The PDK used here is ASAP7 with modified .lib files: the timing, capacitance and power values were changed, while the .lef, .gds and wire RC files are unchanged. All results below are for the modified .lib, and differ from what the original PDK gives.

[src/rtl/coprocessor0_pkg.sv]
// ============================================================================
//  Module      : coprocessor0_pkg
//  Description : CP0 register map, ExcCodes, PRID and status/cause bit fields.
//  Revision    : 1.0 - initial release
// ============================================================================
`default_nettype none

package coprocessor0_pkg;

   localparam int CP0_REG_BUS = 5;
   localparam int DATA_BUS    = 32;

   localparam logic [CP0_REG_BUS-1:0] C_REG_COUNT   = 5'd9;
   localparam logic [CP0_REG_BUS-1:0] C_REG_COMPARE = 5'd11;
   localparam logic [CP0_REG_BUS-1:0] C_REG_STATUS  = 5'd12;
   localparam logic [CP0_REG_BUS-1:0] C_REG_CAUSE   = 5'd13;
   localparam logic [CP0_REG_BUS-1:0] C_REG_EPC     = 5'd14;
   localparam logic [CP0_REG_BUS-1:0] C_REG_PRID    = 5'd15;

   typedef enum logic [4:0] {
      EXC_INT  = 5'd0,
      EXC_MOD  = 5'd1,
      EXC_TLBL = 5'd2,
      EXC_TLBS = 5'd3,
      EXC_ADEL = 5'd4,
      EXC_ADES = 5'd5,
      EXC_IBE  = 5'd6,
      EXC_DBE  = 5'd7,
      EXC_SYS  = 5'd8,
      EXC_BP   = 5'd9,
      EXC_RI   = 5'd10,
      EXC_CPU  = 5'd11,
      EXC_OV   = 5'd12,
      EXC_TR   = 5'd13
   } exc_code_e;

   localparam int C_STATUS_IE    = 0;
   localparam int C_STATUS_EXL   = 1;
   localparam int C_STATUS_IM_LO = 8;
   localparam int C_STATUS_IM_HI = 15;

   localparam int C_CAUSE_EXC_LO = 2;
   localparam int C_CAUSE_EXC_HI = 6;
   localparam int C_CAUSE_SW_LO  = 8;
   localparam int C_CAUSE_SW_HI  = 9;
   localparam int C_CAUSE_IP_LO  = 10;
   localparam int C_CAUSE_IP_HI  = 15;
   localparam int C_CAUSE_BD     = 31;

   localparam logic [DATA_BUS-1:0] C_PRID_VALUE   = 32'h0000_4220;
   localparam logic [DATA_BUS-1:0] C_STATUS_RESET = 32'h1000_0000;

   // Software-writable masks built from the field positions above.
   localparam logic [DATA_BUS-1:0] C_STATUS_WMASK =
      ((32'h1 << (C_STATUS_IM_HI + 1)) - (32'h1 << C_STATUS_IM_LO))
      | (32'h1 << C_STATUS_EXL) | (32'h1 << C_STATUS_IE);
   localparam logic [DATA_BUS-1:0] C_CAUSE_WMASK =
      (32'h1 << (C_CAUSE_SW_HI + 1)) - (32'h1 << C_CAUSE_SW_LO);

endpackage

`default_nettype wire

[src/rtl/coprocessor0_if.sv]
// ============================================================================
//  Module      : coprocessor0_if
//  Description : Pipeline <-> CP0 bus: MTC0/MFC0, exception/ERET commit, state.
//  Revision    : 1.0 - initial release
// ============================================================================
`default_nettype none

interface coprocessor0_if
   import coprocessor0_pkg::*;
#(
   parameter int DATA_WIDTH = DATA_BUS
);

   logic                   we;
   logic [CP0_REG_BUS-1:0] waddr;
   logic [DATA_WIDTH-1:0]  wdata;
   logic [CP0_REG_BUS-1:0] raddr;
   logic [DATA_WIDTH-1:0]  rdata;
   logic [5:0]             int_i;
   logic                   exc_valid;
   logic [4:0]             exc_code;
   logic [DATA_WIDTH-1:0]  exc_pc;
   logic                   exc_in_delay_slot;
   logic                   eret;
   logic [DATA_WIDTH-1:0]  status;
   logic [DATA_WIDTH-1:0]  cause;
   logic [DATA_WIDTH-1:0]  epc;
   logic [DATA_WIDTH-1:0]  count;
   logic [DATA_WIDTH-1:0]  compare;
   logic                   timer_int;

   modport master (
      output we, waddr, wdata, raddr, int_i,
      output exc_valid, exc_code, exc_pc, exc_in_delay_slot, eret,
      input  rdata, status, cause, epc, count, compare, timer_int
   );

   modport slave (
      input  we, waddr, wdata, raddr, int_i,
      input  exc_valid, exc_code, exc_pc, exc_in_delay_slot, eret,
      output rdata, status, cause, epc, count, compare, timer_int
   );

endinterface

`default_nettype wire

[src/rtl/cp0_timer.sv]
// ============================================================================
//  Module      : cp0_timer
//  Description : Free-running COUNT, COMPARE and the sticky timer interrupt.
//  Revision    : 1.0 - initial release
// ============================================================================
`default_nettype none

module cp0_timer #(
   parameter int DATA_WIDTH = 32
) (
   input  wire logic                  clk,
   input  wire logic                  rst_n,
   input  wire logic                  count_we,
   input  wire logic                  compare_we,
   input  wire logic [DATA_WIDTH-1:0] wdata,
   output logic      [DATA_WIDTH-1:0] count,
   output logic      [DATA_WIDTH-1:0] compare,
   output logic                       timer_int
);

   logic [DATA_WIDTH-1:0] r_count;
   logic [DATA_WIDTH-1:0] r_compare;
   logic                  r_timer_int;

   always_ff @(posedge clk) begin
      if (!rst_n) begin
         r_count     <= '0;
         r_compare   <= '0;
         r_timer_int <= 1'b0;
      end else begin
         r_count <= count_we ? wdata : r_count + DATA_WIDTH'(1);
         // Writing COMPARE acknowledges the interrupt; a zero COMPARE never fires.
         if (compare_we) begin
            r_compare   <= wdata;
            r_timer_int <= 1'b0;
         end else if ((r_count == r_compare) && (r_compare != '0)) begin
            r_timer_int <= 1'b1;
         end
      end
   end

   assign count     = r_count;
   assign compare   = r_compare;
   assign timer_int = r_timer_int;

endmodule

`default_nettype wire

[src/rtl/coprocessor0.sv]
// ============================================================================
//  Module      : coprocessor0
//  Description : MIPS CP0 - STATUS/CAUSE/EPC/PRID, exception entry/ERET, timer.
//  Revision    : 1.0 - initial release
// ============================================================================
`default_nettype none

module coprocessor0
   import coprocessor0_pkg::*;
#(
   parameter int DATA_WIDTH = DATA_BUS
) (
   input  wire logic      clk,
   input  wire logic      rst_n,
   coprocessor0_if.slave  bus
);

   localparam logic [DATA_WIDTH-1:0] C_STATUS_RST = DATA_WIDTH'(C_STATUS_RESET);
   localparam logic [DATA_WIDTH-1:0] C_STATUS_WM  = DATA_WIDTH'(C_STATUS_WMASK);
   localparam logic [DATA_WIDTH-1:0] C_CAUSE_WM   = DATA_WIDTH'(C_CAUSE_WMASK);
   localparam logic [DATA_WIDTH-1:0] C_PRID       = DATA_WIDTH'(C_PRID_VALUE);

   logic [DATA_WIDTH-1:0] r_status;
   logic [DATA_WIDTH-1:0] r_cause;
   logic [DATA_WIDTH-1:0] r_epc;

   logic [DATA_WIDTH-1:0] w_status_sw;
   logic [DATA_WIDTH-1:0] w_cause_sw;
   logic [DATA_WIDTH-1:0] w_status_nxt;
   logic [DATA_WIDTH-1:0] w_cause_nxt;
   logic [DATA_WIDTH-1:0] w_epc_nxt;
   logic [DATA_WIDTH-1:0] w_rdata;
   logic [DATA_WIDTH-1:0] w_count;
   logic [DATA_WIDTH-1:0] w_compare;
   logic                  w_timer_int;
   logic [5:0]            w_cause_ip;
   logic                  w_wr_count;
   logic                  w_wr_compare;
   logic                  w_wr_status;
   logic                  w_wr_cause;
   logic                  w_wr_epc;
   logic                  w_bypass;

   assign w_wr_count   = bus.we && (bus.waddr == C_REG_COUNT);
   assign w_wr_compare = bus.we && (bus.waddr == C_REG_COMPARE);
   assign w_wr_status  = bus.we && (bus.waddr == C_REG_STATUS);
   assign w_wr_cause   = bus.we && (bus.waddr == C_REG_CAUSE);
   assign w_wr_epc     = bus.we && (bus.waddr == C_REG_EPC);
   assign w_bypass     = bus.we && (bus.waddr == bus.raddr);

   assign w_status_sw = (r_status & ~C_STATUS_WM) | (bus.wdata & C_STATUS_WM);
   assign w_cause_sw  = (r_cause  & ~C_CAUSE_WM)  | (bus.wdata & C_CAUSE_WM);
   assign w_cause_ip  = {w_timer_int | bus.int_i[5], bus.int_i[4:0]};

   cp0_timer #(
      .DATA_WIDTH (DATA_WIDTH)
   ) u_timer (
      .clk        (clk),
      .rst_n      (rst_n),
      .count_we   (w_wr_count),
      .compare_we (w_wr_compare),
      .wdata      (bus.wdata),
      .count      (w_count),
      .compare    (w_compare),
      .timer_int  (w_timer_int)
   );

   // Software write forms the base; exception then ERET overlay the fields they own.
   always_comb begin
      w_status_nxt = w_wr_status ? w_status_sw : r_status;
      w_cause_nxt  = w_wr_cause  ? w_cause_sw  : r_cause;
      w_epc_nxt    = w_wr_epc    ? bus.wdata   : r_epc;
      w_cause_nxt[C_CAUSE_IP_HI:C_CAUSE_IP_LO] = w_cause_ip;
      if (bus.exc_valid) begin
         w_cause_nxt[C_CAUSE_EXC_HI:C_CAUSE_EXC_LO] = bus.exc_code;
         w_status_nxt[C_STATUS_EXL]                 = 1'b1;
         if (!r_status[C_STATUS_EXL]) begin
            w_epc_nxt = bus.exc_in_delay_slot ? (bus.exc_pc - DATA_WIDTH'(4))
                                              : bus.exc_pc;
            w_cause_nxt[C_CAUSE_BD] = bus.exc_in_delay_slot;
         end else begin
            // Nested exception: keep the original return context.
            w_epc_nxt               = r_epc;
            w_cause_nxt[C_CAUSE_BD] = r_cause[C_CAUSE_BD];
         end
      end else if (bus.eret) begin
         w_status_nxt[C_STATUS_EXL] = 1'b0;
      end
   end

   always_ff @(posedge clk) begin
      if (!rst_n) begin
         r_status <= C_STATUS_RST;
         r_cause  <= '0;
         r_epc    <= '0;
      end else begin
         r_status <= w_status_nxt;
         r_cause  <= w_cause_nxt;
         r_epc    <= w_epc_nxt;
      end
   end

   always_comb begin
      w_rdata = '0;
      case (bus.raddr)
         C_REG_COUNT:   w_rdata = w_bypass ? bus.wdata   : w_count;
         C_REG_COMPARE: w_rdata = w_bypass ? bus.wdata   : w_compare;
         C_REG_STATUS:  w_rdata = w_bypass ? w_status_sw : r_status;
         C_REG_CAUSE:   w_rdata = w_bypass ? w_cause_sw  : r_cause;
         C_REG_EPC:     w_rdata = w_bypass ? bus.wdata   : r_epc;
         C_REG_PRID:    w_rdata = C_PRID;
         default:       w_rdata = '0;
      endcase
   end

   assign bus.rdata     = w_rdata;
   assign bus.status    = r_status;
   assign bus.cause     = r_cause;
   assign bus.epc       = r_epc;
   assign bus.count     = w_count;
   assign bus.compare   = w_compare;
   assign bus.timer_int = w_timer_int;

endmodule

`default_nettype wire

[src/flat_wrapper.sv]
// flat-port wrapper written by rule: the top's interface ports become plain ports
module coprocessor0_flat import coprocessor0_pkg::*;
#(
   parameter int DATA_WIDTH = DATA_BUS
)
  (clk, rst_n, bus_we, bus_waddr, bus_wdata, bus_raddr, bus_int_i, bus_exc_valid, bus_exc_code, bus_exc_pc, bus_exc_in_delay_slot, bus_eret, bus_rdata, bus_status, bus_cause, bus_epc, bus_count, bus_compare, bus_timer_int);
  coprocessor0_if #(.DATA_WIDTH(DATA_WIDTH)) bus_i ();
  input  wire logic clk;
  input  wire logic rst_n;
  input wire logic [$bits(bus_i.we)-1:0] bus_we;
  input wire logic [$bits(bus_i.waddr)-1:0] bus_waddr;
  input wire logic [$bits(bus_i.wdata)-1:0] bus_wdata;
  input wire logic [$bits(bus_i.raddr)-1:0] bus_raddr;
  input wire logic [$bits(bus_i.int_i)-1:0] bus_int_i;
  input wire logic [$bits(bus_i.exc_valid)-1:0] bus_exc_valid;
  input wire logic [$bits(bus_i.exc_code)-1:0] bus_exc_code;
  input wire logic [$bits(bus_i.exc_pc)-1:0] bus_exc_pc;
  input wire logic [$bits(bus_i.exc_in_delay_slot)-1:0] bus_exc_in_delay_slot;
  input wire logic [$bits(bus_i.eret)-1:0] bus_eret;
  output wire logic [$bits(bus_i.rdata)-1:0] bus_rdata;
  output wire logic [$bits(bus_i.status)-1:0] bus_status;
  output wire logic [$bits(bus_i.cause)-1:0] bus_cause;
  output wire logic [$bits(bus_i.epc)-1:0] bus_epc;
  output wire logic [$bits(bus_i.count)-1:0] bus_count;
  output wire logic [$bits(bus_i.compare)-1:0] bus_compare;
  output wire logic [$bits(bus_i.timer_int)-1:0] bus_timer_int;
  assign bus_i.we = bus_we;
  assign bus_i.waddr = bus_waddr;
  assign bus_i.wdata = bus_wdata;
  assign bus_i.raddr = bus_raddr;
  assign bus_i.int_i = bus_int_i;
  assign bus_i.exc_valid = bus_exc_valid;
  assign bus_i.exc_code = bus_exc_code;
  assign bus_i.exc_pc = bus_exc_pc;
  assign bus_i.exc_in_delay_slot = bus_exc_in_delay_slot;
  assign bus_i.eret = bus_eret;
  assign bus_rdata = bus_i.rdata;
  assign bus_status = bus_i.status;
  assign bus_cause = bus_i.cause;
  assign bus_epc = bus_i.epc;
  assign bus_count = bus_i.count;
  assign bus_compare = bus_i.compare;
  assign bus_timer_int = bus_i.timer_int;
  coprocessor0 #(.DATA_WIDTH(DATA_WIDTH)) u_core (.clk(clk), .rst_n(rst_n), .bus(bus_i));
endmodule
[config.mk]
export PLATFORM = asap7
export DESIGN_NAME = coprocessor0_flat
export DESIGN_NICKNAME = d
export VERILOG_FILES = /design/src/rtl/coprocessor0_pkg.sv /design/src/rtl/coprocessor0_if.sv /design/src/rtl/cp0_timer.sv /design/src/rtl/coprocessor0.sv /design/src/flat_wrapper.sv
export SDC_FILE = /design/constraint.sdc
export NUM_CORES = 1
export LEC_CHECK = 0
export BC_NLDM_LIB_FILES = /design/modified/asap7sc7p5t_AO_RVT_FF_nldm_211120.lib /design/modified/asap7sc7p5t_INVBUF_RVT_FF_nldm_220122.lib /design/modified/asap7sc7p5t_OA_RVT_FF_nldm_211120.lib /design/modified/asap7sc7p5t_SIMPLE_RVT_FF_nldm_211120.lib /design/modified/asap7sc7p5t_SEQ_RVT_FF_nldm_220123.lib
export BUFFER_PORTS_ARGS = -buffer_cell BUFx2_ASAP7_75t_R
export CAP_MARGIN = 20
export CORE_MARGIN = 1.2
export CORE_UTILIZATION = 49
export CORNER = BC
export CTS_CLUSTER_SIZE = 8
export DETAILED_ROUTE_END_ITERATION = 10
export GPL_TIMING_DRIVEN = 0
export HOLD_SLACK_MARGIN = 3.0
export PLACE_DENSITY = 0.88
export SKIP_CTS_REPAIR_TIMING = 1
export SLEW_MARGIN = 20
export SYNTH_ARGS = -nofsm -noshare
export SYNTH_HDL_FRONTEND = slang
export SYNTH_SLANG_ARGS = --single-unit
[constraint.sdc]
# times in ps, capacitances in fF
create_clock -name clk -period 200 [get_ports clk]
set_clock_uncertainty 10 [all_clocks]
set_input_delay 0 -clock clk [delete_from_list [all_inputs] [get_ports clk]]
set_output_delay 0 -clock clk [all_outputs]
set_load 2 [all_outputs]
[asap7_excerpts/config.mk]
# Some lines of asap7/config.mk
# A value set with ?= is a default, which the design's own settings replace.
export DONT_USE_CELLS          = *x1p*_ASAP7* *xp*_ASAP7*
export DONT_USE_CELLS          += SDF* ICG*
export MIN_ROUTING_LAYER       ?= M2
export MIN_CLK_ROUTING_LAYER   ?= M4
export MAX_ROUTING_LAYER       ?= M7
[asap7_excerpts/tech.lef]
# Some lines of asap7/lef/asap7_tech_1x_201209.lef
LAYER M2
  TYPE ROUTING ;
  DIRECTION HORIZONTAL ;
  WIDTH 0.018 ;
  PITCH 0.045 0.036 ;
END M2
LAYER M3
  TYPE ROUTING ;
  DIRECTION VERTICAL ;
  PITCH 0.036 ;
  WIDTH 0.018 ;
END M3
LAYER M4
  TYPE ROUTING ;
  DIRECTION HORIZONTAL ;
  PITCH 0.048 ;
  WIDTH 0.024 ;
END M4
LAYER M5
  TYPE ROUTING ;
  DIRECTION VERTICAL ;
  PITCH 0.048 ;
  WIDTH 0.024 ;
END M5
LAYER M6
  TYPE ROUTING ;
  DIRECTION HORIZONTAL ;
  PITCH 0.064 ;
  WIDTH 0.032 ;
END M6
LAYER M7
  TYPE ROUTING ;
  DIRECTION VERTICAL ;
  PITCH 0.064 ;
  WIDTH 0.032 ;
  TYPE ROUTING ;
  DIRECTION VERTICAL ;
END M7
# Some lines of asap7/lef/asap7sc7p5t_28_R_1x_220121a.lef
SITE asap7sc7p5t
  CLASS CORE ;
  SIZE 0.054 BY 0.270 ;
END asap7sc7p5t
[asap7_excerpts/setRC.tcl]
# Some lines of asap7/setRC.tcl
# Resistance in kohm and capacitance in fF, per um of wire. Final timing uses extracted values instead.
set_layer_rc -layer M2 -resistance 4.62311E-02 -capacitance 1.84542E-01
set_layer_rc -layer M3 -resistance 3.63251E-02 -capacitance 1.53955E-01
set_layer_rc -layer M4 -resistance 2.03083E-02 -capacitance 1.89434E-01
set_layer_rc -layer M5 -resistance 1.93005E-02 -capacitance 1.71593E-01
set_layer_rc -layer M6 -resistance 1.18619E-02 -capacitance 1.76146E-01
set_layer_rc -layer M7 -resistance 1.25311E-02 -capacitance 1.47030E-01
set_wire_rc -signal -resistance 3.23151E-02 -capacitance 1.73323E-01
set_wire_rc -clock -resistance 5.13971E-02 -capacitance 1.44549E-01
[asap7_excerpts/modified/cells.lib]
/* Modified .lib (not the original ASAP7 values) */
/* Excerpt of the modified library that the flow read. Cells: for some kinds of gate, the type with
   the most total area after synthesis (run 1). Some cells of the worst setup path after layout (run
   1) are included. Some of that path's arcs have their delay table, with only the index points near
   the path's slews and loads. The other tables are samples, cut to their first index points. All
   files have the units and conditions of the first. Everything else is left out. */
/* /design/modified/asap7sc7p5t_AO_RVT_FF_nldm_211120.lib (modified) */
library (asap7sc7p5t_AO_RVT_FF_nldm_211120) {
  delay_model : table_lookup;
  capacitive_load_unit (1,ff);
  leakage_power_unit : "1pW";
  time_unit : "1ps";
  voltage_unit : "1V";
  nom_voltage : 0.77;
  lu_table_template (delay_template_7x7_x1) {
    variable_1 : input_net_transition;
    variable_2 : total_output_net_capacitance;
  }
  cell (AO211x2_ASAP7_75t_R) {
    area : 0.23328;
    pin (Y) {
      direction : output;
      function : "(A1 * A2) + (B) + (C)";
      timing () {
        related_pin : "A1";
        timing_sense : positive_unate;
        timing_type : combinational;
        cell_rise (delay_template_7x7_x1) {
          index_1 ("5, 10");
          index_2 ("1.44, 2.88, 5.76");
          values ( \
            "13.6384, 15.4279, 18.4477", \
            "14.4898, 16.2881, 19.3053" \
          );
        }
      }
    }
    pin (A1) {
      direction : input;
      capacitance : 0.979059;
      rise_capacitance : 0.9638;
      fall_capacitance : 0.979059;
    }
    pin (A2) {
      direction : input;
      capacitance : 0.92775;
      rise_capacitance : 0.918939;
      fall_capacitance : 0.92775;
    }
    pin (B) {
      direction : input;
      capacitance : 0.885708;
      rise_capacitance : 0.870699;
      fall_capacitance : 0.885708;
    }
    pin (C) {
      direction : input;
      capacitance : 0.925184;
      rise_capacitance : 0.925184;
      fall_capacitance : 0.923215;
    }
  }
  cell (AO21x1_ASAP7_75t_R) {
    area : 0.08748;
    leakage_power () {
      value : 69.7128;
    }
    pin (Y) {
      direction : output;
      function : "(A1 * A2) + (B)";
    }
    pin (A1) {
      direction : input;
      capacitance : 0.607608;
      rise_capacitance : 0.607608;
      fall_capacitance : 0.599365;
    }
    pin (A2) {
      direction : input;
      capacitance : 0.62149;
      rise_capacitance : 0.62149;
      fall_capacitance : 0.621321;
    }
    pin (B) {
      direction : input;
      capacitance : 0.621774;
      rise_capacitance : 0.614282;
      fall_capacitance : 0.621774;
    }
  }
}
/* /design/modified/asap7sc7p5t_INVBUF_RVT_FF_nldm_220122.lib (modified) */
library (asap7sc7p5t_INVBUF_RVT_FF_nldm_211120) {
  lu_table_template (delay_template_7x7_x1) {
    variable_1 : input_net_transition;
    variable_2 : total_output_net_capacitance;
  }
  power_lut_template (power_template_7x7_x1) {
    variable_1 : input_transition_time;
    variable_2 : total_output_net_capacitance;
  }
  cell (BUFx2_ASAP7_75t_R) {
    area : 0.0729;
    leakage_power () {
      value : 114.812;
    }
    pin (Y) {
      direction : output;
      function : "A";
      internal_power () {
        related_pin : "A";
        rise_power (power_template_7x7_x1) {
          index_1 ("5, 10");
          index_2 ("1.44, 2.88");
          values ( \
            "0.326695, 0.341604", \
            "0.316916, 0.329898" \
          );
        }
      }
    }
    pin (A) {
      direction : input;
      capacitance : 0.617435;
      rise_capacitance : 0.617435;
      fall_capacitance : 0.617075;
    }
  }
  cell (BUFx3_ASAP7_75t_R) {
    area : 0.08748;
    pin (Y) {
      direction : output;
      function : "A";
      timing () {
        related_pin : "A";
        timing_sense : positive_unate;
        timing_type : combinational;
        cell_fall (delay_template_7x7_x1) {
          index_1 ("5, 10, 20");
          index_2 ("2.88, 5.76");
          values ( \
            "11.3043, 13.5317", \
            "12.6287, 14.8505", \
            "15.1547, 17.3807" \
          );
        }
      }
    }
    pin (A) {
      direction : input;
      capacitance : 0.742059;
      rise_capacitance : 0.741902;
      fall_capacitance : 0.742059;
    }
  }
  cell (INVx1_ASAP7_75t_R) {
    area : 0.04374;
    leakage_power () {
      value : 31.9639;
    }
    pin (Y) {
      direction : output;
      function : "!A";
      timing () {
        related_pin : "A";
        timing_sense : negative_unate;
        timing_type : combinational;
        cell_rise (delay_template_7x7_x1) {
          index_1 ("5, 10, 20");
          index_2 ("0.72, 1.44, 2.88");
          values ( \
            "4.27289, 5.8976, 9.07904", \
            "5.48885, 7.2811, 10.4482", \
            "7.20966, 9.59032, 13.3417" \
          );
        }
      }
    }
    pin (A) {
      direction : input;
      capacitance : 0.752088;
      rise_capacitance : 0.752046;
      fall_capacitance : 0.752088;
    }
  }
}
/* /design/modified/asap7sc7p5t_OA_RVT_FF_nldm_211120.lib (modified) */
library (asap7sc7p5t_OA_RVT_FF_nldm_211120) {
  lu_table_template (delay_template_7x7_x1) {
    variable_1 : input_net_transition;
    variable_2 : total_output_net_capacitance;
  }
  power_lut_template (power_template_7x7_x1) {
    variable_1 : input_transition_time;
    variable_2 : total_output_net_capacitance;
  }
  cell (OA211x2_ASAP7_75t_R) {
    area : 0.11664;
    leakage_power () {
      value : 72.5142;
    }
    pin (Y) {
      direction : output;
      function : "(A1 * B * C) + (A2 * B * C)";
      timing () {
        related_pin : "A1";
        timing_sense : positive_unate;
        timing_type : combinational;
        cell_rise (delay_template_7x7_x1) {
          index_1 ("5, 10, 20");
          index_2 ("1.44, 2.88, 5.76");
          values ( \
            "14.7128, 16.9051, 20.5258", \
            "15.7918, 17.9113, 21.5494", \
            "17.8692, 20.0401, 23.6646" \
          );
        }
      }
      internal_power () {
        related_pin : "C";
        when : "(!A1 * A2 * B)";
        rise_power (power_template_7x7_x1) {
          index_1 ("5, 10, 20");
          index_2 ("1.44, 2.88, 5.76");
          values ( \
            "0.384575, 0.394628, 0.410102", \
            "0.381009, 0.390722, 0.406329", \
            "0.376582, 0.384788, 0.389574" \
          );
        }
      }
    }
    pin (A1) {
      direction : input;
      capacitance : 0.465403;
      rise_capacitance : 0.46151;
      fall_capacitance : 0.465403;
    }
    pin (A2) {
      direction : input;
      capacitance : 0.49056;
      rise_capacitance : 0.490258;
      fall_capacitance : 0.49056;
    }
    pin (B) {
      direction : input;
      capacitance : 0.375835;
      rise_capacitance : 0.375835;
      fall_capacitance : 0.37005;
    }
    pin (C) {
      direction : input;
      capacitance : 0.384644;
      rise_capacitance : 0.384644;
      fall_capacitance : 0.377662;
    }
  }
}
/* /design/modified/asap7sc7p5t_SIMPLE_RVT_FF_nldm_211120.lib (modified) */
library (asap7sc7p5t_SIMPLE_RVT_FF_nldm_250407) {
  lu_table_template (delay_template_7x7) {
    variable_1 : input_net_transition;
    variable_2 : total_output_net_capacitance;
  }
  cell (AND2x2_ASAP7_75t_R) {
    area : 0.08748;
    cell_leakage_power : 83.1644;
    leakage_power () {
      value : 83.1644;
    }
    pin (Y) {
      direction : output;
      function : "(A * B)";
      timing () {
        related_pin : "A";
        timing_sense : positive_unate;
        timing_type : combinational;
        cell_rise (delay_template_7x7) {
          index_1 ("5, 10, 20");
          index_2 ("1.44, 2.88, 5.76");
          values ( \
            "11.7278, 13.736, 17.2001", \
            "12.5106, 14.5169, 17.9764", \
            "13.9077, 15.9246, 19.3943" \
          );
        }
      }
    }
    pin (A) {
      direction : input;
      capacitance : 0.41849;
      rise_capacitance : 0.41849;
      fall_capacitance : 0.410135;
    }
    pin (B) {
      direction : input;
      capacitance : 0.426988;
      rise_capacitance : 0.426343;
      fall_capacitance : 0.426988;
    }
  }
  cell (NAND2x1_ASAP7_75t_R) {
    area : 0.08748;
    cell_leakage_power : 83.9762;
    leakage_power () {
      value : 83.9762;
    }
    pin (Y) {
      direction : output;
      function : "(!A) + (!B)";
      timing () {
        related_pin : "A";
        timing_sense : negative_unate;
        timing_type : combinational;
        cell_rise (delay_template_7x7) {
          index_1 ("5, 10, 20");
          index_2 ("0.72, 1.44");
          values ( \
            "5.35091, 6.73247", \
            "6.48185, 7.87166", \
            "8.48307, 10.1367" \
          );
        }
      }
    }
    pin (A) {
      direction : input;
      capacitance : 0.960292;
      rise_capacitance : 0.960292;
      fall_capacitance : 0.930326;
    }
    pin (B) {
      direction : input;
      capacitance : 0.961689;
      rise_capacitance : 0.960257;
      fall_capacitance : 0.961689;
    }
  }
  cell (NOR2x1_ASAP7_75t_R) {
    area : 0.08748;
    cell_leakage_power : 28.4412;
    leakage_power () {
      value : 28.4412;
    }
    pin (Y) {
      direction : output;
      function : "(!A * !B)";
    }
    pin (A) {
      direction : input;
      capacitance : 0.882446;
      rise_capacitance : 0.852728;
      fall_capacitance : 0.882446;
    }
    pin (B) {
      direction : input;
      capacitance : 0.894394;
      rise_capacitance : 0.894394;
      fall_capacitance : 0.892806;
    }
  }
  cell (NOR2x2_ASAP7_75t_R) {
    area : 0.1458;
    pin (Y) {
      direction : output;
      function : "(!A * !B)";
      timing () {
        related_pin : "B";
        timing_sense : negative_unate;
        timing_type : combinational;
        cell_rise (delay_template_7x7) {
          index_1 ("5, 10");
          index_2 ("1.44, 2.88");
          values ( \
            "6.15106, 8.15021", \
            "7.55515, 9.67531" \
          );
        }
      }
    }
    pin (A) {
      direction : input;
      capacitance : 1.70773;
      rise_capacitance : 1.65141;
      fall_capacitance : 1.70773;
    }
    pin (B) {
      direction : input;
      capacitance : 1.80353;
      rise_capacitance : 1.80353;
      fall_capacitance : 1.80011;
    }
  }
  cell (OR3x1_ASAP7_75t_R) {
    area : 0.08748;
    cell_leakage_power : 74.2628;
    leakage_power () {
      value : 74.2628;
    }
    pin (Y) {
      direction : output;
      function : "(A) + (B) + (C)";
      timing () {
        related_pin : "C";
        timing_sense : positive_unate;
        timing_type : combinational;
        cell_fall (delay_template_7x7) {
          index_1 ("10, 20");
          index_2 ("1.44, 2.88, 5.76");
          values ( \
            "19.7188, 23.3383, 29.6168", \
            "21.1561, 24.7772, 31.0612" \
          );
        }
      }
    }
    pin (A) {
      direction : input;
      capacitance : 0.503345;
      rise_capacitance : 0.503345;
      fall_capacitance : 0.5024;
    }
    pin (B) {
      direction : input;
      capacitance : 0.472154;
      rise_capacitance : 0.463124;
      fall_capacitance : 0.472154;
    }
    pin (C) {
      direction : input;
      capacitance : 0.497626;
      rise_capacitance : 0.487536;
      fall_capacitance : 0.497626;
    }
  }
  cell (TIEHIx1_ASAP7_75t_R) {
    area : 0.04374;
    cell_leakage_power : 0.527556;
    leakage_power () {
      value : 0.527556;
    }
    pin (H) {
      direction : output;
      function : "1";
    }
  }
  cell (XNOR2x2_ASAP7_75t_R) {
    area : 0.16038;
    cell_leakage_power : 111.143;
    leakage_power () {
      value : 111.143;
    }
    pin (Y) {
      direction : output;
      function : "(A * B) + (!A * !B)";
      timing () {
        related_pin : "A";
        timing_sense : non_unate;
        timing_type : combinational;
        cell_rise (delay_template_7x7) {
          index_1 ("5, 10, 20");
          index_2 ("1.44, 2.88");
          values ( \
            "17.2103, 19.0922", \
            "18.1693, 20.0557", \
            "19.8477, 21.7317" \
          );
        }
      }
    }
    pin (A) {
      direction : input;
      capacitance : 1.10388;
      rise_capacitance : 1.09735;
      fall_capacitance : 1.10388;
    }
    pin (B) {
      direction : input;
      capacitance : 1.03463;
      rise_capacitance : 1.03463;
      fall_capacitance : 0.936581;
    }
  }
}
/* /design/modified/asap7sc7p5t_SEQ_RVT_FF_nldm_220123.lib (modified) */
library (asap7sc7p5t_SEQ_RVT_FF_nldm_220123) {
  lu_table_template (delay_template_7x7) {
    variable_1 : input_net_transition;
    variable_2 : total_output_net_capacitance;
  }
  power_lut_template (passive_power_template_7x1) {
    variable_1 : input_transition_time;
  }
  cell (DFFHQNx1_ASAP7_75t_R) {
    area : 0.2916;
    leakage_power () {
      value : 156.726;
    }
    pin (QN) {
      direction : output;
      function : "IQN";
    }
    pin (CLK) {
      direction : input;
      capacitance : 0.412388;
      rise_capacitance : 0.408785;
      fall_capacitance : 0.412388;
      internal_power () {
        when : "(!D * !QN)";
        fall_power (passive_power_template_7x1) {
          index_1 ("5, 10");
          values ( \
            "0.70074, 0.695084" \
          );
        }
      }
    }
    pin (D) {
      direction : input;
      capacitance : 0.490866;
      rise_capacitance : 0.490866;
      fall_capacitance : 0.489212;
    }
    ff (IQN,IQNN) {
      clocked_on : "CLK";
      next_state : "!D";
    }
  }
  cell (DFFHQNx2_ASAP7_75t_R) {
    area : 0.30618;
    pin (QN) {
      direction : output;
      function : "IQN";
      timing () {
        related_pin : "CLK";
        timing_sense : non_unate;
        timing_type : rising_edge;
        cell_fall (delay_template_7x7) {
          index_1 ("5, 10");
          index_2 ("1.44, 2.88, 5.76");
          values ( \
            "35.9175, 39.595, 45.4648", \
            "37.3084, 40.9836, 46.8551" \
          );
        }
      }
    }
    pin (CLK) {
      direction : input;
      capacitance : 0.412348;
      rise_capacitance : 0.408758;
      fall_capacitance : 0.412348;
    }
    pin (D) {
      direction : input;
      capacitance : 0.491027;
      rise_capacitance : 0.491027;
      fall_capacitance : 0.489351;
    }
    ff (IQN,IQNN) {
      clocked_on : "CLK";
      next_state : "!D";
    }
  }
}
Results with the modified .lib:
Cells and area after synthesis (run 1), for the excerpt's cell types.
Cells by type: DFFHQNx1 (number 121, total area 35.284 µm²); BUFx2 (number 163, total area 11.883 µm²); OA211x2 (number 84, total area 9.798 µm²); AO21x1 (number 82, total area 7.173 µm²); NAND2x1 (number 75, total area 6.561 µm²); INVx1 (number 138, total area 6.036 µm²); AND2x2 (number 53, total area 4.636 µm²); XNOR2x2 (number 28, total area 4.491 µm²); OR3x1 (number 43, total area 3.762 µm²); NOR2x1 (number 24, total area 2.100 µm²); BUFx3 (number 3, total area 0.262 µm²); AO211x2 (number 1, total area 0.233 µm²); TIEHIx1 (number 1, total area 0.044 µm²); types not in the excerpt (21) (number 279, total area 33.534 µm²); total (number 1095, total area 125.796 µm²).

Cell delays on the worst setup path of the routed design (run 1). Extracted parasitics: loads include the wires, and delays are computed at the effective capacitance, not at the whole load.

Path kind: reg-to-reg. Launch clock arrival: 51.0 ps.

Arcs: DFFHQNx2 (arc CLK -> QN, edges rise -> fall, wire delay to the input 0.0 ps, input transition 8.2 ps, fanout 5, load capacitance 4.23 fF, cell delay 43.0 ps, output arrival 93.9 ps); OR5x1 (arc B -> Y, edges fall -> fall, wire delay to the input 0.7 ps, input transition 23.3 ps, fanout 1, load capacitance 0.93 fF, cell delay 27.4 ps, output arrival 122.0 ps); BUFx3 (arc A -> Y, edges fall -> fall, wire delay to the input 0.1 ps, input transition 10.5 ps, fanout 5, load capacitance 4.61 fF, cell delay 13.8 ps, output arrival 135.9 ps); OR4x1 (arc D -> Y, edges fall -> fall, wire delay to the input 0.4 ps, input transition 9.7 ps, fanout 4, load capacitance 3.05 fF, cell delay 28.9 ps, output arrival 165.2 ps); OR3x1 (arc C -> Y, edges fall -> fall, wire delay to the input 0.6 ps, input transition 19.4 ps, fanout 1, load capacitance 1.60 fF, cell delay 21.4 ps, output arrival 187.2 ps); BUFx3 (arc A -> Y, edges fall -> fall, wire delay to the input 0.2 ps, input transition 11.4 ps, fanout 5, load capacitance 4.50 fF, cell delay 14.0 ps, output arrival 201.5 ps); BUFx3 (arc A -> Y, edges fall -> fall, wire delay to the input 0.4 ps, input transition 9.5 ps, fanout 3, load capacitance 3.76 fF, cell delay 13.1 ps, output arrival 215.0 ps); NOR2x2 (arc B -> Y, edges fall -> rise, wire delay to the input 0.3 ps, input transition 8.1 ps, fanout 3, load capacitance 2.85 fF, cell delay 9.0 ps, output arrival 224.2 ps); BUFx3 (arc A -> Y, edges rise -> rise, wire delay to the input 0.1 ps, input transition 17.0 ps, fanout 1, load capacitance 2.02 fF, cell delay 12.7 ps, output arrival 237.0 ps); AO211x2 (arc A1 -> Y, edges rise -> rise, wire delay to the input 0.5 ps, input transition 6.7 ps, fanout 1, load capacitance 1.99 fF, cell delay 14.5 ps, output arrival 252.0 ps); AOI21x1 (arc A2 -> Y, edges rise -> fall, wire delay to the input 0.4 ps, input transition 7.7 ps, fanout 1, load capacitance 0.57 fF, cell delay 4.1 ps, output arrival 256.5 ps).

Data arrival time: 256.5 ps. Data required time: 236.5 ps. Setup slack: -20.0 ps.

Results with the modified .lib:
==> qor_table.md, run 1 <==
| Result | This run | Unit |
|:---|:---|:---|
| Maximum VDD drop | 7.18 | mV |
| Setup TNS Final | -173 | ps |
| Worst-margin pin slew | 53.2 | ps |
| WL final | 5000 | µm |
| Yosys warning total | 1 | - |
| Die X | 18.4 | µm |
| Final count of pins violating max slew | 0 | - |
| Clock root cell | BUFx4_ASAP7_75t_R | - |
| Routed via count divided by cell count | 7.63 | - |
| Final Cycle Share | 110 | % |
| Count of boundary I/O pins | 284 | - |
| DRC violations left | 0 | - |
| Min Hold Slack | -38.8 | ps |
| Syn avg cell area | 0.115 | µm² |
| Arrival time worst endpoint | 257 | ps |
| Area of the placeable core | 249 | µm² |
| Power density cells | 16200 | mW/mm² |
| Net count reported at finish | 1811 | - |
| Share of the synthesized area in the top cell type | 28.0 | % |
| Final setup margin | -20.0 | ps |
| Count of final setup violators | 16 | - |
| Footprint of the multi-input gates | 72.4 | µm² |
| Maximum root-to-sink buffer count | 2 | - |
| Storage element area | 35.4 | µm² |
| Dominant cell by count in the synthesized netlist | BUFx2_ASAP7_75t_R | - |
| GPL Wtd Cong | 0.689 | - |
| Number of vias after detailed routing | 14100 | - |
| Total global routing overflow | 0 | - |
| Inserted Diodes | 0 | - |
| Total number of placement rows | 58 | - |
| Area leader, netlist | DFFHQNx1_ASAP7_75t_R | - |
| Clock slew seen by the registers of the worst setup and hold paths | 8 | ps |
| Unrepaired setup endpoints after global routing | yes | - |
| Slew headroom | 83.4 | % |
| Total routing usage reported by global routing | 15.2 | % |
| Number of maximum-capacitance constraint violations | 0 | - |
| Final Hold Violating Endpoints | 44 | - |
| Initial cell density of the core | 50.4 | % |
| Number of clock sinks seen by CTS | 121 | - |
| Commonest register cell after synthesis | DFFHQNx1_ASAP7_75t_R | - |
| Type of element launching the critical path | register | - |
| Most frequent cells after synthesis | BUFx2_ASAP7_75t_R, INVx1_ASAP7_75t_R, DFFHQNx1_ASAP7_75t_R, OA211x2_ASAP7_75t_R, AO21x1_ASAP7_75t_R | - |
| Critical hold path startpoint | bus_exc_pc[17] | - |
| Dpl hpwl | 3600 | µm |
| DRC violation total after the first TritonRoute iteration | 472 | - |
| Fillers | 1115 | - |
| Number of distinct library cell variants in the gate-level netlist after synthesis | 34 | - |
| Synth Register Bits | 121 | - |
| Status | finished, violations left | - |
| Achievable frequency | 4540 | MHz |
| Proportion of synthesized flip-flops having asynchronous set or reset | 0 | % |
| Share of final-layout standard cells stronger than drive strength 1 | 59.4 | % |
| Leakage power figure | 130 | nW |
| Critical path start-end classification | register to register | - |
| Number of instances in the synthesized netlist | 1095 | - |
| CP required | 236 | ps |
| Post-detailed-route wirelength per cell | 2.71 | µm |
| CTS HTree Levels | 4 | - |
| ANT nets after route | 0 | - |
| Die area | 339 | µm² |
| Largest net degree at the start of global routing | 17 | - |
| Clock insertion delay at the later pin of the skew report | 51 | ps |
| Violations in the final reports | negative hold slack, negative setup slack | - |
| Start point of the critical path | u_core.u_timer.count[0]$_SDFF_PN0_ | - |
| Total of buffers placed on input and output ports | 241 | - |
| Class of the worst hold path | input port to register | - |
| Area growth from synthesis to layout | 40.9 | % |
| CTS tree | done | - |
| Utilization of the core after routing | 71.0 | % |
| Top post-synthesis cells by area | DFFHQNx1_ASAP7_75t_R, BUFx2_ASAP7_75t_R, OA211x2_ASAP7_75t_R | - |
| Post-synthesis instance area | 126 | µm² |
| Critical-path maximum fanout | 5 | - |
| Sequential-to-total area share from yosys stat | 28.0 | % |
| Height of the die | 18.4 | µm |
| Via count of the first global-routing pass | 10900 | - |
| TritonCTS buffer count | 17 | - |
| Worst setup EP type | register | - |
| First-pass GRT wire length | 6380 | µm |
| Min Tclk post-route | 220 | ps |
| Number of iterations in the first detailed-routing pass | 4 | - |
| RR Startpoint | u_core.u_timer.count[0]$_SDFF_PN0_ | - |
==> placed cells by master, fill, tap and decap left out, types with 23 or more instances in the layout <==
cell,instances
AND3x1_ASAP7_75t_R,29
DFFHQNx1_ASAP7_75t_R,116
TIELOx1_ASAP7_75t_R,39
NOR2x1_ASAP7_75t_R,23
BUFx2_ASAP7_75t_R,718
AO22x1_ASAP7_75t_R,23
OR4x1_ASAP7_75t_R,32
AO21x1_ASAP7_75t_R,82
NAND2x1_ASAP7_75t_R,75
OR3x1_ASAP7_75t_R,43
INVx1_ASAP7_75t_R,141
XNOR2x2_ASAP7_75t_R,28
OA21x2_ASAP7_75t_R,30
OA211x2_ASAP7_75t_R,84
AND2x2_ASAP7_75t_R,52
AO32x1_ASAP7_75t_R,23
==> critical path: stages (launching register included) <==
cell and delay (ps):
DFFHQNx2_ASAP7_75t_R 43, OR5x1_ASAP7_75t_R 27, BUFx3_ASAP7_75t_R 14, OR4x1_ASAP7_75t_R 29
OR3x1_ASAP7_75t_R 21, BUFx3_ASAP7_75t_R 14, BUFx3_ASAP7_75t_R 13, NOR2x2_ASAP7_75t_R 9
BUFx3_ASAP7_75t_R 13, AO211x2_ASAP7_75t_R 14, AOI21x1_ASAP7_75t_R 4
==> layout make-up <==
class                      instances  area share [%]
sequential                       121            20.0
tie                               40           0.987
tap                              116            1.91
buffer                           165            6.80
inverter                         138            3.41
multi-input combinational        668            40.8
timing repair buffer             569            23.6
clock buffer                      25            2.33
clock inverter                     7           0.214
==> final timing paths <==
path	endpoint	slack (ps)	cells after the start
setup / recovery	u_core.u_timer.count[28]$_SDFF_PN0_	-20	10
hold / removal	u_core.bus.epc[17]$_SDFFE_PN0P_	-39	4
setup reg to reg	u_core.u_timer.count[28]$_SDFF_PN0_	-20	10
hold reg to reg	u_core.bus.epc[13]$_SDFFE_PN0P_	33	2
==> report_power, final <==
| group | internal [W] | switching (W) | total (W) | leakage, nW |
|---|---|---|---|---|
| Combinational | 0.000465 | 0.000275 | 0.000740 | 105 |
| Clock | 0.000804 | 0.000358 | 0.00116 | 5.11 |
| Sequential | 0.000927 | 0.0000341 | 0.000961 | 20.8 |
| Total | 0.00220 | 0.000667 | 0.00286 | 130 |
==> registers in the layout, summed over array words and instances (netlist names) <==
signal / cells
u_core.u_timer.count: 32
u_core.u_timer.compare: 32
u_core.bus.status: 10
u_core.u_timer.timer_int: 1
u_core.bus.epc: 32
u_core.bus.cause: 14
==> logic make-up (layout without fill, tap and decap cells) <==
logic type | Yosys count | in the layout | synth area share (%)
buffers and inverters | 304 | 904 | 14.5
xor gates and xnor gates | 50 | 50 | 6.39
other | 2 | 40 | 0.0695
and+or+nand+nor | 311 | 311 | 22.9
AOI/OAI and AO/OA | 307 | 307 | 28.2
DFF | 121 | 121 | 28.0
==> metrics by stage <==
stage	hold WS (ps)	total power, W	area, µm²	setup slack, ps	cells
after floorplan	-10.8	0.00134	127	-13.5	1133
after global placement	-0.185	0.00153	148	-27.3	1490
after detailed placement	-0.0504	0.00154	148	-28.8	1490
after CTS	-53.6	0.00267	153	-31.3	1522
after global routing	-39.4	0.00290	177	-19.3	1849
final	-38.8	0.00286	177	-20.0	1849
==> per-layer routing <==
metal | track usage, % | part of all wire, % | routed length (µm) | up-vias
M4 | 7.09 | 20 | 993 | 342
M2 | 31.9 | 27 | 1360 | 6996
M6 | 0 | 0.16 | 8 | 0
M7 | 0 | 0 | 0 | -
M5 | 5.44 | 5.9 | 294 | 6
M3 | 30.3 | 47 | 2350 | 1802
M1 | - | - | - | 4970
No activity file was read; power rests on OpenSTA's default activity.
==> run 2: changes to the inputs <==
--- a/config.mk
+++ b/config.mk
@@ -9,13 +9,13 @@
 export BUFFER_PORTS_ARGS = -buffer_cell BUFx2_ASAP7_75t_R
 export CAP_MARGIN = 20
 export CORE_MARGIN = 1.2
-export CORE_UTILIZATION = 49
+export CORE_UTILIZATION = 54
 export CORNER = BC
 export CTS_CLUSTER_SIZE = 8
 export DETAILED_ROUTE_END_ITERATION = 10
 export GPL_TIMING_DRIVEN = 0
 export HOLD_SLACK_MARGIN = 3.0
-export PLACE_DENSITY = 0.88
+export PLACE_DENSITY = 0.92
 export SKIP_CTS_REPAIR_TIMING = 1
 export SLEW_MARGIN = 20
 export SYNTH_ARGS = -nofsm -noshare
==> constraint.sdc (replaced) <==
# times in ps, capacitances in fF
create_clock -name clk -period 230 [get_ports clk]
set_clock_uncertainty 10 [all_clocks]
set_input_delay 0 -clock clk [delete_from_list [all_inputs] [get_ports clk]]
set_output_delay 0 -clock clk [all_outputs]
set_load 2 [all_outputs]
Results with the modified .lib:
==> qor_table.md, run 2 (synthesis gave the netlist of run 1 again) <==
| Result | This run | Unit |
|:---|:---|:---|
| Register-to-register setup slack | -1 | ps |
| Via count of the first global-routing pass | 10700 | - |
| Critical-path maximum fanout | 7 | - |
| Proportion of power drawn by combinational gates | 26.1 | % |
| Final count of pins violating max slew | 0 | - |
| Dpl hpwl | 3520 | µm |
| Final Hold Violating Endpoints | 53 | - |
| DRC violation total after the first TritonRoute iteration | 436 | - |
| M3 layer wire length in the routed design | 2440 | µm |
| Clock root cell | BUFx4_ASAP7_75t_R | - |
| RR Startpoint | u_core.u_timer.count[2]$_SDFF_PN0_ | - |
| Count of boundary I/O pins | 284 | - |
| Class of the worst hold path | input port to register | - |
| Maximum VDD drop | 6.23 | mV |
| Clock insertion delay at the later pin of the skew report | 52 | ps |
| Post-detailed-route wirelength per cell | 2.88 | µm |
| Leading cell type in the layout, fill and taps excluded | BUFx2_ASAP7_75t_R | - |
| Min Tclk post-route | 231 | ps |
| Total of buffers placed on input and output ports | 241 | - |
| Sum of buffers and inverters on the critical path | 3 | - |
| Net count reported at finish | 1798 | - |
| Final setup margin | -1.11 | ps |
| Achievable frequency | 4330 | MHz |
| DRC violations left | 0 | - |
| Type of element launching the critical path | register | - |
| Critical path start-end classification | register to register | - |
| Crit path cell chain | OR5x1 -> BUFx3 -> OR4x1 -> BUFx3 -> OR4x1 -> XNOR2x2 -> AO21x1 -> AND2x2 -> BUFx2 | - |
| Crit-path leading delay family | simple AND/OR/NAND/NOR gates | - |
| CP required | 263 | ps |
| Length of routed wiring on M2 | 1290 | µm |
| Power density cells | 14000 | mW/mm² |
| CTS HTree Levels | 4 | - |
| Power share of the sequential group | 34.1 | % |
| Share of final-layout standard cells stronger than drive strength 1 | 58.7 | % |
| ANT nets after route | 0 | - |
| Number of maximum-capacitance constraint violations | 0 | - |
| Largest net degree at the start of global routing | 17 | - |
| Standard cell area after detailed placement | 148 | µm² |
| Arrival time worst endpoint | 264 | ps |
| Min Hold Slack | -28.1 | ps |
| Worst setup EP type | register | - |
| Height of the die | 17.7 | µm |
| Crit path capture | u_core.u_timer.count[23]$_SDFF_PN0_ | - |
| Critical path depth in cells | 9 | - |
| Sw Pwr | 0.000573 | W |
| Overall power after layout | 0.00246 | W |
| Leakage power figure | 128 | nW |
| Status | finished, violations left | - |
| Utilization of the core after routing | 77.9 | % |
| Area of the placeable core | 225 | µm² |
| Worst-margin pin slew | 53.6 | ps |
| Violations in the final reports | negative hold slack, negative setup slack | - |
| GPL Wtd Cong | 0.668 | - |
| CP max-delay cell | DFFHQNx1_ASAP7_75t_R | - |
| Number of iterations in the first detailed-routing pass | 6 | - |
| Start point of the critical path | u_core.u_timer.count[2]$_SDFF_PN0_ | - |
| TritonCTS buffer count | 17 | - |
| Stage delay of the slowest cell on the critical path | 42 | ps |
| Area growth from synthesis to layout | 39.5 | % |
| Slew headroom | 83.2 | % |
| Power share of the clock group | 39.8 | % |
| Count of final setup violators | 2 | - |
| Initial cell density of the core | 55.8 | % |
| Die area | 312 | µm² |
| Number of clock sinks seen by CTS | 121 | - |
| Fraction of power spent switching nets | 23.3 | % |
| Design Area, Final | 176 | µm² |
| R2R depth | 9 | - |
| CTS tree | done | - |
| Clock slew seen by the registers of the worst setup and hold paths | 8 | ps |
| Die X | 17.7 | µm |
| Number of vias after detailed routing | 14800 | - |
| Final Cycle Share | 100 | % |
| Routed via count divided by cell count | 8.08 | - |
| Inserted Diodes | 0 | - |
| M4 wire length | 1130 | µm |
| Total number of placement rows | 55 | - |
| Maximum root-to-sink buffer count | 2 | - |
| Commonest cells after routing, fill and taps aside | BUFx2_ASAP7_75t_R, INVx1_ASAP7_75t_R, DFFHQNx1_ASAP7_75t_R | - |
| Pint | 0.00188 | W |
| Critical R2R Capture | u_core.u_timer.count[23]$_SDFF_PN0_ | - |
| Total routing usage reported by global routing | 16.3 | % |
| WL final | 5250 | µm |
| Total global routing overflow | 0 | - |
| First-pass GRT wire length | 6170 | µm |
==> run 2: routing by layer <==
metal	vias up	global-route usage, %	share of wire [%]
M7	-	0	0.13
M6	4	0	0.40
M5	28	5.32	7.0
M4	483	7.28	22
M3	2157	32.4	46
M2	7156	34.9	24
M1	4942	-	-
==> run 2: area by class of cell <==
| class | count | area, µm² |
|---|---|---|
| Buffer | 166 | 12.1 |
| Clock buffer | 24 | 4.01 |
| Clock inverter | 5 | 0.219 |
| Fill cell | 852 | 49.8 |
| Inverter | 138 | 6.04 |
| Multi-Input combinational cell | 668 | 72.2 |
| Sequential cell | 121 | 35.3 |
| Tap cell | 110 | 3.21 |
| Tie cell | 40 | 1.75 |
| Timing Repair Buffer | 555 | 40.6 |
==> run 2: per-stage QoR <==
step	hold WS (ps)	setup TNS, ps	instances	worst slack [ps]
2_1_floorplan	-10.8	0	1133	15.4
3_3_place_gp	-0.214	0	1484	2.21
3_5_place_dp	-0.105	-0.445	1484	-0.445
4_1_cts	-53.5	-3.60	1513	-3.60
5_1_grt	-29.5	-3.27	1827	-2.42
6_report	-28.1	-1.83	1827	-1.11
==> run 2: worst min-delay path, delay by kind of cell <==
kind            cells  cell delay, ps
compound gates      2              30
buf+inv             2              13
==> run 2: worst min path at each step <==
stage	start	endpoint	cells after the start
2_1_floorplan	bus_wdata[29]	u_core.u_timer.count[29]$_SDFF_PN0_	1
3_3_place_gp	bus_int_i[2]	u_core.bus.cause[12]$_SDFF_PN0_	2
3_5_place_dp	bus_int_i[2]	u_core.bus.cause[12]$_SDFF_PN0_	2
4_1_cts	bus_int_i[4]	u_core.bus.cause[14]$_SDFF_PN0_	2
5_1_grt	bus_eret	u_core.bus.status[1]$_SDFFE_PN0P_	4
6_report	bus_eret	u_core.bus.status[1]$_SDFFE_PN0P_	4
==> run 2: power groups by stage <==
stage / clock, W / sequential (W) / combinational [W]
CTS: 0.000958 / 0.000836 / 0.000484
floorplan: 0 / 0.000844 / 0.000325
detailed placement: 0 / 0.000851 / 0.000483
global route: 0.000990 / 0.000837 / 0.000652
global placement: 0 / 0.000851 / 0.000478
finish: 0.000977 / 0.000838 / 0.000642
==> run 3: changes to the inputs <==
--- a/config.mk
+++ b/config.mk
@@ -15,7 +15,8 @@
 export DETAILED_ROUTE_END_ITERATION = 10
 export GPL_TIMING_DRIVEN = 0
 export HOLD_SLACK_MARGIN = 3.0
-export PLACE_DENSITY = 0.92
+export PLACE_DENSITY = 0.83
+export REMOVE_ABC_BUFFERS = 1
 export SKIP_CTS_REPAIR_TIMING = 1
 export SLEW_MARGIN = 20
 export SYNTH_ARGS = -nofsm -noshare
Results with the modified .lib:
==> qor_table.md, run 3 (synthesis gave the netlist of run 1 again) <==
| Result | This run | Unit |
|:---|:---|:---|
| Clock insertion delay at the later pin of the skew report | 52 | ps |
| Worst-margin pin slew | 191 | ps |
| Maximum root-to-sink buffer count | 2 | - |
| DRC violation total after the first TritonRoute iteration | 471 | - |
| Number of non-filler instances in the completed layout | 1628 | - |
| Final Hold Violating Endpoints | 58 | - |
| Clock slew seen by the registers of the worst setup and hold paths | 8 | ps |
| WL final | 4360 | µm |
| Total global routing overflow | 0 | - |
| Net count reported at finish | 1597 | - |
| Final Cycle Share | 99.6 | % |
| Min Hold Slack | -35.7 | ps |
| Critical path start-end classification | register to register | - |
| Number of clock sinks seen by CTS | 121 | - |
| Total number of placement rows | 55 | - |
| R2R depth | 6 | - |
| First-pass GRT wire length | 5630 | µm |
| Final count of pins violating max slew | 0 | - |
| CTS HTree Levels | 4 | - |
| GPL Wtd Cong | 0.609 | - |
| Final setup margin | 0.882 | ps |
| Sw Pwr | 0.000557 | W |
| Pint | 0.00191 | W |
| Achievable frequency | 4360 | MHz |
| Count of boundary I/O pins | 284 | - |
| Worst setup EP type | register | - |
| Critical R2R Capture | u_core.u_timer.count[31]$_SDFF_PN0_ | - |
| Stage delay of the slowest cell on the critical path | 45 | ps |
| Fillers | 1104 | - |
| Critical-path maximum fanout | 7 | - |
| Register-to-register setup slack | 0.9 | ps |
| Die area | 312 | µm² |
| Fraction of power spent switching nets | 22.6 | % |
| Power share of the clock group | 43.2 | % |
| Area growth from synthesis to layout | 28.8 | % |
| Count of final setup violators | 0 | - |
| Clock root cell | BUFx4_ASAP7_75t_R | - |
| CTS tree | done | - |
| Total of buffers placed on input and output ports | 243 | - |
| TritonCTS buffer count | 17 | - |
| Standard cell area after detailed placement | 137 | µm² |
| Number of maximum-capacitance constraint violations | 0 | - |
| Number of iterations in the first detailed-routing pass | 4 | - |
| Inst Count DP | 1323 | - |
| Proportion of power drawn by combinational gates | 23.1 | % |
| Arrival time worst endpoint | 265 | ps |
| Design Area, Final | 162 | µm² |
| Cell repeated most along the worst path | OR3x1_ASAP7_75t_R | - |
| Commonest cells after routing, fill and taps aside | BUFx2_ASAP7_75t_R, INVx1_ASAP7_75t_R, DFFHQNx1_ASAP7_75t_R | - |
| RR Startpoint | u_core.u_timer.count[1]$_SDFF_PN0_ | - |
| Power density cells | 15200 | mW/mm² |
| Initial cell density of the core | 55.8 | % |
| Setup TNS Final | 0 | ps |
| Critical hold path startpoint | bus_exc_pc[22] | - |
| Violations in the final reports | negative hold slack | - |
| Via count of the first global-routing pass | 10100 | - |
| CP max-delay cell | DFFHQNx1_ASAP7_75t_R | - |
| Hold worst-path end | u_core.bus.epc[22]$_SDFFE_PN0P_ | - |
| Status | finished, violations left | - |
| Type of element launching the critical path | register | - |
| Crit-path leading delay family | simple AND/OR/NAND/NOR gates | - |
| Footprint of the multi-input gates | 72.3 | µm² |
| Post-detailed-route wirelength per cell | 2.68 | µm |
| Setup slack at placement | -37.6 | ps |
| Area of the placeable core | 225 | µm² |
| Crit path cell chain | OR5x2 -> OR4x1 -> OR3x1 -> OR3x1 -> XNOR2x1 -> OA211x2 | - |
| Hold Crit Depth | 4 | - |
| Height of the die | 17.7 | µm |
| Dpl hpwl | 2940 | µm |
| Routed via count divided by cell count | 7.86 | - |
| Leading cell type in the layout, fill and taps excluded | BUFx2_ASAP7_75t_R | - |
| Total routing usage reported by global routing | 14.7 | % |
| Maximum VDD drop | 6.35 | mV |
| Class of the worst hold path | input port to register | - |
| Inserted Diodes | 0 | - |
| Slew headroom | 40.4 | % |
| Sum of buffers and inverters on the critical path | 0 | - |
| Min Tclk post-route | 229 | ps |
| ANT nets after route | 0 | - |
| CP required | 266 | ps |
| Number of vias after detailed routing | 12800 | - |
| Largest net degree at the start of global routing | 68 | - |
| Storage element area | 35.3 | µm² |
| Die X | 17.7 | µm |
| Power share of the sequential group | 33.7 | % |
| Leakage power figure | 111 | nW |
| Share of final-layout standard cells stronger than drive strength 1 | 53.4 | % |
| DRC violations left | 0 | - |
[run 3: changes by cell type in the layout (fill, tap and decap cells not counted), sizes merged]
| cell | delta |
|---|---|
| BUF | -199 |
[run 3: area by class of cell]
class                      count  area share (%)
tap                          110            1.98
clock inverter                 5           0.171
multi-input combinational    668            44.6
inverter                     138            3.72
clock buffer                  26            2.74
sequential                   121            21.8
tie                           40            1.08
timing repair buffer         520            23.9
[run 3: worst max-delay path by stage]
stage / end / startpoint / cells past startpoint / slack (ps)
CTS: bus_rdata[10] / bus_raddr[1] / 8 / -42
detailed placement: bus_rdata[10] / bus_raddr[1] / 8 / -38
floorplan: u_core.u_timer.count[31]$_SDFF_PN0_ / u_core.u_timer.count[1]$_SDFF_PN0_ / 6 / 25
finish: u_core.u_timer.count[31]$_SDFF_PN0_ / u_core.u_timer.count[1]$_SDFF_PN0_ / 6 / 0.9
global route: u_core.u_timer.count[31]$_SDFF_PN0_ / u_core.u_timer.count[1]$_SDFF_PN0_ / 6 / -0.2
global placement: bus_rdata[10] / bus_raddr[1] / 8 / -35
[run 3: tightest hold or removal path: stages]
cell                 delay (ps)
BUFx2_ASAP7_75t_R            11
NAND2x1_ASAP7_75t_R           6
AO32x1_ASAP7_75t_R           14
AOI21x1_ASAP7_75t_R           4
[run 3: metrics by stage]
step                power, W  util [%]
floorplan            0.00110         -
global placement     0.00127      60.5
detailed placement   0.00128      60.8
CTS                  0.00232      62.9
global route         0.00250      71.9
finish               0.00247      71.9
[run 3: per-layer routing]
metal / track usage, % / routed length (µm) / up-vias
M6: 0 / 6 / 0
M7: 0 / 0 / -
M5: 5.68 / 296 / 6
M1: - / - / 4541
M4: 5.78 / 782 / 328
M3: 29.3 / 2060 / 1566
M2: 30.9 / 1210 / 6362
[run 3: power by group through the flow]
stage	combinational (W)	clock [W]	sequential, W
5_1_grt	0.000585	0.00108	0.000834
6_report	0.000570	0.00107	0.000833
4_1_cts	0.000434	0.00106	0.000833
3_5_place_dp	0.000432	0	0.000849
2_1_floorplan	0.000260	0	0.000844
3_3_place_gp	0.000426	0	0.000849
